`config.mk`:
```
export PLATFORM = ihp-sg13g2
export DESIGN_NAME = nios_dmem_arb
export DESIGN_NICKNAME = d
export VERILOG_FILES = /design/src/rtl/nios_dmem_arb.sv
export SDC_FILE = /design/constraint.sdc
export NUM_CORES = 1
export LEC_CHECK = 0
export BUFFER_PORTS_ARGS = -buffer_cell sg13g2_buf_4
export CORE_MARGIN = 25
export CORE_UTILIZATION = 34
export CTS_BUF_LIST = sg13g2_buf_8
export DETAILED_ROUTE_END_ITERATION = 10
export PLACE_DENSITY_LB_ADDON = 0.25
export SETUP_SLACK_MARGIN = 0.1
export SLEW_MARGIN = 20
export SYNTH_ARGS = -nofsm -noshare
export SYNTH_HDL_FRONTEND = slang
export SYNTH_SLANG_ARGS = --single-unit
```
`constraint.sdc`:
```
create_clock -name clk -period 1.4 [get_ports clk]
set_input_delay 0.28 -clock clk [delete_from_list [all_inputs] [get_ports clk]]
set_output_delay 0.28 -clock clk [all_outputs]
set_load 0.03 [all_outputs]
```
`src/rtl/nios_dmem_arb.sv`:
```
`default_nettype none
// ============================================================================
// Module   : nios_dmem_arb
// Brief    : Nios2 data-SRAM port controller; core always wins, debug waits
//            via req/gnt with starvation-driven core stall, read data routed
//            back to its owner after the fixed SRAM read latency.
// Revision : 1.0 - initial release
// ============================================================================
module nios_dmem_arb #(
    parameter int RD_LAT   = 1,
    parameter int MAX_WAIT = 8
) (
    input  logic        clk,
    input  logic        rst,
    input  logic        core_rd_i,
    input  logic        core_wr_i,
    input  logic [31:0] core_addr_i,
    input  logic [31:0] core_wdata_i,
    output logic [31:0] core_rdata_o,
    output logic        core_rvalid_o,
    input  logic        dbg_req_i,
    input  logic        dbg_we_i,
    input  logic [31:0] dbg_addr_i,
    input  logic [31:0] dbg_wdata_i,
    output logic        dbg_gnt_o,
    output logic [31:0] dbg_rdata_o,
    output logic        dbg_rvalid_o,
    output logic        core_stall_o,
    output logic        err_o,
    output logic        mem_en_o,
    output logic        mem_we_o,
    output logic [31:0] mem_addr_o,
    output logic [31:0] mem_wdata_o,
    input  logic [31:0] mem_rdata_i
);

    typedef enum logic [1:0] {
        S_IDLE  = 2'd0,
        S_WAIT  = 2'd1,
        S_STALL = 2'd2
    } state_t;

    localparam logic [7:0] c_MAX_WAIT = 8'(MAX_WAIT);

    state_t              r_state;
    logic [7:0]          r_wait_cnt;
    logic                r_stall;
    logic                r_err;
    logic [RD_LAT-1:0]   r_vld;
    logic [RD_LAT-1:0]   r_own;

    logic                w_core_acc;
    logic                w_dbg_gnt;
    logic                w_mem_en;
    logic                w_mem_we;
    logic [31:0]         w_mem_addr;
    logic [31:0]         w_mem_wdata;
    logic                w_rd_issue;
    logic [7:0]          w_cnt_inc;

    // SRAM command is held quiet while reset is asserted so every output reads 0.
    assign w_core_acc = rst & (core_rd_i | core_wr_i);
    assign w_dbg_gnt  = rst & dbg_req_i & ~(core_rd_i | core_wr_i);

    always_comb begin
        w_mem_en    = 1'b0;
        w_mem_we    = 1'b0;
        w_mem_addr  = 32'd0;
        w_mem_wdata = 32'd0;
        if (w_core_acc) begin
            w_mem_en    = 1'b1;
            w_mem_we    = core_wr_i;
            w_mem_addr  = core_addr_i;
            w_mem_wdata = core_wdata_i;
        end else if (w_dbg_gnt) begin
            w_mem_en    = 1'b1;
            w_mem_we    = dbg_we_i;
            w_mem_addr  = dbg_addr_i;
            w_mem_wdata = dbg_wdata_i;
        end
    end

    assign w_rd_issue = w_mem_en & ~w_mem_we;
    assign w_cnt_inc  = (r_wait_cnt == 8'hFF) ? r_wait_cnt : r_wait_cnt + 8'd1;

    always_ff @(posedge clk or negedge rst) begin
        if (!rst) begin
            r_state    <= S_IDLE;
            r_wait_cnt <= 8'd0;
            r_stall    <= 1'b0;
            r_err      <= 1'b0;
        end else begin
            if (core_rd_i && core_wr_i) begin
                r_err <= 1'b1;
            end
            case (r_state)
                S_IDLE: begin
                    if (dbg_req_i && w_core_acc) begin
                        r_state    <= S_WAIT;
                        r_wait_cnt <= 8'd1;
                    end
                end
                S_WAIT: begin
                    if (!dbg_req_i || w_dbg_gnt) begin
                        r_state    <= S_IDLE;
                        r_wait_cnt <= 8'd0;
                    end else begin
                        r_wait_cnt <= w_cnt_inc;
                        if (w_cnt_inc >= c_MAX_WAIT) begin
                            r_state <= S_STALL;
                            r_stall <= 1'b1;
                        end
                    end
                end
                S_STALL: begin
                    // Stall stays up until debug is served or gives up.
                    if (!dbg_req_i || w_dbg_gnt) begin
                        r_state    <= S_IDLE;
                        r_wait_cnt <= 8'd0;
                        r_stall    <= 1'b0;
                    end else begin
                        r_wait_cnt <= w_cnt_inc;
                    end
                end
                default: begin
                    r_state    <= S_IDLE;
                    r_wait_cnt <= 8'd0;
                    r_stall    <= 1'b0;
                end
            endcase
        end
    end

    // Read-return pipeline: owner bit is 1 for debug, 0 for core.
    always_ff @(posedge clk or negedge rst) begin
        if (!rst) begin
            r_vld <= '0;
            r_own <= '0;
        end else begin
            r_vld[0] <= w_rd_issue;
            r_own[0] <= w_dbg_gnt;
            for (int i = 1; i < RD_LAT; i++) begin
                r_vld[i] <= r_vld[i-1];
                r_own[i] <= r_own[i-1];
            end
        end
    end

    assign core_rvalid_o = r_vld[RD_LAT-1] & ~r_own[RD_LAT-1];
    assign dbg_rvalid_o  = r_vld[RD_LAT-1] &  r_own[RD_LAT-1];
    assign core_rdata_o  = core_rvalid_o ? mem_rdata_i : 32'd0;
    assign dbg_rdata_o   = dbg_rvalid_o  ? mem_rdata_i : 32'd0;

    assign dbg_gnt_o    = w_dbg_gnt;
    assign core_stall_o = r_stall;
    assign err_o        = r_err;
    assign mem_en_o     = w_mem_en;
    assign mem_we_o     = w_mem_we;
    assign mem_addr_o   = w_mem_addr;
    assign mem_wdata_o  = w_mem_wdata;

endmodule
`default_nettype wire

```
# == Word level (Yosys, flattened, before mapping) ==
# Cells that the tools add are included.
# totals
reg_bits,14
latchBits,0
ramBits,0
romBits,0
in_bits,166
out_inout_bits,135
mem_count,0
# classes
n_addsub,1
mul,0
div,0
n_lt_le_gt_ge,1
n_eq_ne,8
shifts,0
mux,23
bitwise_logic,11
reduce_logical,8
# ops
op,count
2-to-1 mux 32 bit,6
2-to-1 mux 8 bit,3
case mux 8 bit (2 select lines),1
"adder 8 x 1 -> 8 bit, second input constant",1
"equality test 8 bit, second input constant",1
">= comparator 8 x 4 -> 1 bit, second input constant",1
2-to-1 mux 2 bit,4
"inequality test 2 bit, second input constant",4
2-to-1 mux 1 bit,7
bitwise AND 1 bit,6
case mux 2 bit (3 select lines),1
NOT 1 bit,4
AND reduction 4 bit,1
"inequality test 3 bit, second input constant",1
case mux 1 bit (3 select lines),1
AND reduction 3 bit,1
"equality test 2 x 1 -> 1 bit, second input constant",1
"equality test 2 bit, second input constant",1
logical AND 1 bit,2
zero test 2 bit,1
OR reduction 2 bit,1
zero test 1 bit,1
logical OR 1 bit,1
OR 1 bit,1

# == Longest topological paths before layout ==
# logic_depth
ltp_word,7
depth_mapped,6
depth_no_buf,4

# == Least setup slack after synthesis ==
# No wires, ideal clock.
# synth_path
path_type,input port to output port
from,in core_rd_i
to,out mem_addr_o[0]
arrival_ps,999
required_ps,1120
path_slack_ps,121
cell_stages,6
path_buffers,2
cell_sequence,or2_1 nor2_1 buf_1 buf_2 a22oi_1 inv_1
# synth_between
elab_chain_cells,5
word_cells_on_any_way,6
cone_classes,mux: 2; bitwise: 4
# synth_rtl
item,line,source
start: declaration,15,"input logic core_rd_i,"
OR 1 bit (*),"62, 63",
NOT 1 bit,63,assign w_dbg_gnt = rst & dbg_req_i & ~(core_rd_i | core_wr_i);
bitwise AND 1 bit,63,
2-to-1 mux 32 bit,75,end else if (w_dbg_gnt) begin
2-to-1 mux 32 bit (*),70,if (w_core_acc) begin
end: declaration,32,"output logic [31:0] mem_addr_o,"
# Every way passes the cells marked *; elsewhere a longest branch is shown, timed or not.

# == Worst setup path after layout ==
# layout_path
from,in core_rd_i
to,out mem_addr_o[22]
# Same word-level chain as after synthesis.

==> flow_summary.json <==
{
  "status": "complete, but fails checks",
  "violations": "setup timing",
  "critPathMaxFanout": 7,
  "crit_type": "input pin to primary output",
  "synth.area.mux_share": 0,
  "rrSetupSlack_ns": 0.03,
  "cts_made_buffers": 3,
  "cap_violations": 0,
  "initial_core_util": 0.353,
  "cts_root_buffer": "buf_8",
  "layout.cells.non_filler": 646,
  "final_common_cell": "buf_4",
  "yosys_warnings": 1,
  "totalPowerFinal_mw": 1.90,
  "first_iter_violations": 862,
  "worst_ir_drop_vdd_mv": 5.15,
  "taps": 0,
  "rsz0062_at_grt": "true",
  "hold_path.class": "input pin to flop",
  "setup_violations": 10,
  "dieArea_mm2": 0.0218,
  "grt_pass1_wl_mm": 36.2,
  "antenna_found_initial": 0,
  "fanout_violations": 0,
  "fin_tns_setup_ns": -0.279,
  "dp_hpwl_mm": 20.7,
  "netlist_instances": 314,
  "num_antenna_cells": 0,
  "finalClockSkew_ns": 0.000969,
  "metal2_length_mm": 13.1,
  "grt_start_max_net_pins": 9,
  "ctsHoldBuffers": 0,
  "power_density_mw_per_mm2": 215,
  "cts_tree": "done",
  "synthesis.nets": 480,
  "avgSynthCellArea_um2": 10.3,
  "clk_path_buf_depth": 2,
  "grt_use_total": 0.162,
  "die_h_um": 148,
  "worstPathRequired_ns": 1.12,
  "cp-end-kind": "primary output",
  "metal3_length_mm": 15.0,
  "ys_seq_elements": 14,
  "io_pins": 301,
  "final_hold_viol_count": 0,
  "vias": 4522,
  "synthXorXnorAreaFrac": 0,
  "drc": 0,
  "placement_rows": 25,
  "synth_simple_gate_area_share": 0.284,
  "dp.cells": 636,
  "final_net_count": 814,
  "place_congestion": 0.735,
  "slew_headroom": 0.805,
  "slew_viol_final": 0,
  "fmax_mhz": 677,
  "ant_nets": 0,
  "htree_levels": 1,
  "grt_pass1_vias": 3840,
  "synth_comb_area_leader": "compound AO/OA/AOI/OAI gates",
  "setup_ws_ns": -0.0773,
  "clk_latency_ns": 0.13,
  "drive_gt1_frac": 0.550,
  "areaGrowthSynthToFinish_pct": 173,
  "dp_slack_ns": -0.143,
  "p_leak_nw": 192,
  "synth_seq_area_share": 0.212,
  "syn_area_mm2": 0.00324,
  "cp-start-kind": "input pin",
  "wl_per_cell_um": 50.3,
  "layout.cells.most_common_list": "buf_4 (241), buf_8 (75), a22oi_1 (67), and2_1 (66), inv_1 (61)",
  "metal4_length_mm": 4.18,
  "clock-sinks": 14,
  "clk_pin_slew_ns": 0.03,
  "period_share": 1.06,
  "final_util": 0.966,
  "io_buffers": 300,
  "stdcell_area_mm2": 0.00885,
  "worstMarginPinSlew_ns": 0.489,
  "synth_cell_type_count": 22,
  "fp.dieW_um": 148,
  "period_minus_slack_ns": 1.48,
  "cp.arrival_ns": 1.20,
  "synth_compound_area_frac": 0.312,
  "core_mm2": 0.00916,
  "drt-total-wl_mm": 32.5,
  "hold_ws_ns": 0.366,
  "drtPass1Iterations": 5,
  "viasPerCell": 7.00,
  "placed_area_mm2": 0.00775,
  "grt_overflow_total": 0
}
## worst paths after layout
path,from,to,depth (start not counted)
max in group asynchronous,rst,core_stall_o,3
max reg2reg,r_wait_cnt[1],r_wait_cnt[0],4
min in group asynchronous,rst,r_wait_cnt[0],2
min reg2reg,err_o,err_o,1
max,core_rd_i,mem_addr_o[22],8
min,core_rd_i,r_vld,3
## metal layers
layer | vias to the layer above | share of wire | track usage
Metal5 | - | 0.0070 | 0
Metal4 | 27 | 0.13 | 0.0239
Metal3 | 536 | 0.46 | 0.261
Metal2 | 2244 | 0.40 | 0.377
Metal1 | 1715 | - | -
## kinds of logic (layout without fill, tap and decap cells)
logic type | Yosys count | after routing
compound gates | 96 | 96
buf+inv | 101 | 433
simple gates | 103 | 103
flops | 14 | 14
## cell type report
cell class / instances / area [um2]
timing repair buffer: 354 / 5710
sequential: 14 / 686
clock buffer: 3 / 70.8
fill: 116 / 308
inverter: 76 / 441
multi-input combinational: 199 / 1950
## state kept, by name, summed over array words and instances, names as in the netlist
| register | flops |
|---|---|
| r_own | 1 |
| r_vld | 1 |
| r_state | 2 |
| core_stall_o | 1 |
| r_wait_cnt | 8 |
| err_o | 1 |
## power by group
group	switching [mW]	internal (mW)
logic	0.505	0.566
clock network	0.103	0.159
registers	0.0170	0.553
total	0.625	1.28
## Yosys cell counts
library cell	count	area share
buf_2	5	0.014
a21o_1	1	0.0039
a22oi_1	67	0.22
buf_1	19	0.043
and4_1	1	0.0045
and2_1	67	0.19
nor2_1	10	0.022
nor2b_1	2	0.0056
inv_1	76	0.13
nor3_1	4	0.011
a221oi_1	2	0.0090
a21oi_1	12	0.034
nand2b_1	3	0.0084
buf_8	1	0.0073
nor4_1	1	0.0034
nand3_1	3	0.0084
a21oi_2	1	0.0045
nand4_1	4	0.013
o21ai_1	13	0.036
dfrbpq_1	14	0.21
nand2_1	6	0.013
or2_1	2	0.0056
## critical path: stages
cell	delay, ns
buf_16	0.06
or2_1	0.13
nor2_2	0.13
buf_8	0.14
buf_8	0.09
a22oi_1	0.11
inv_1	0.14
buf_8	0.11
## what timing repair did
| action | CTS | global route |
|---|---|---|
| pin swaps | 7 | 38 |
| endpoints found under the setup margin | 60 | 94 |
| setup buffers | 6 | 1 |
| hold endpoints to repair | 0 | 0 |
| cloned | 0 | 0 |
| gates resized for setup | 49 | 80 |
(Power assumes the default switching activity.)
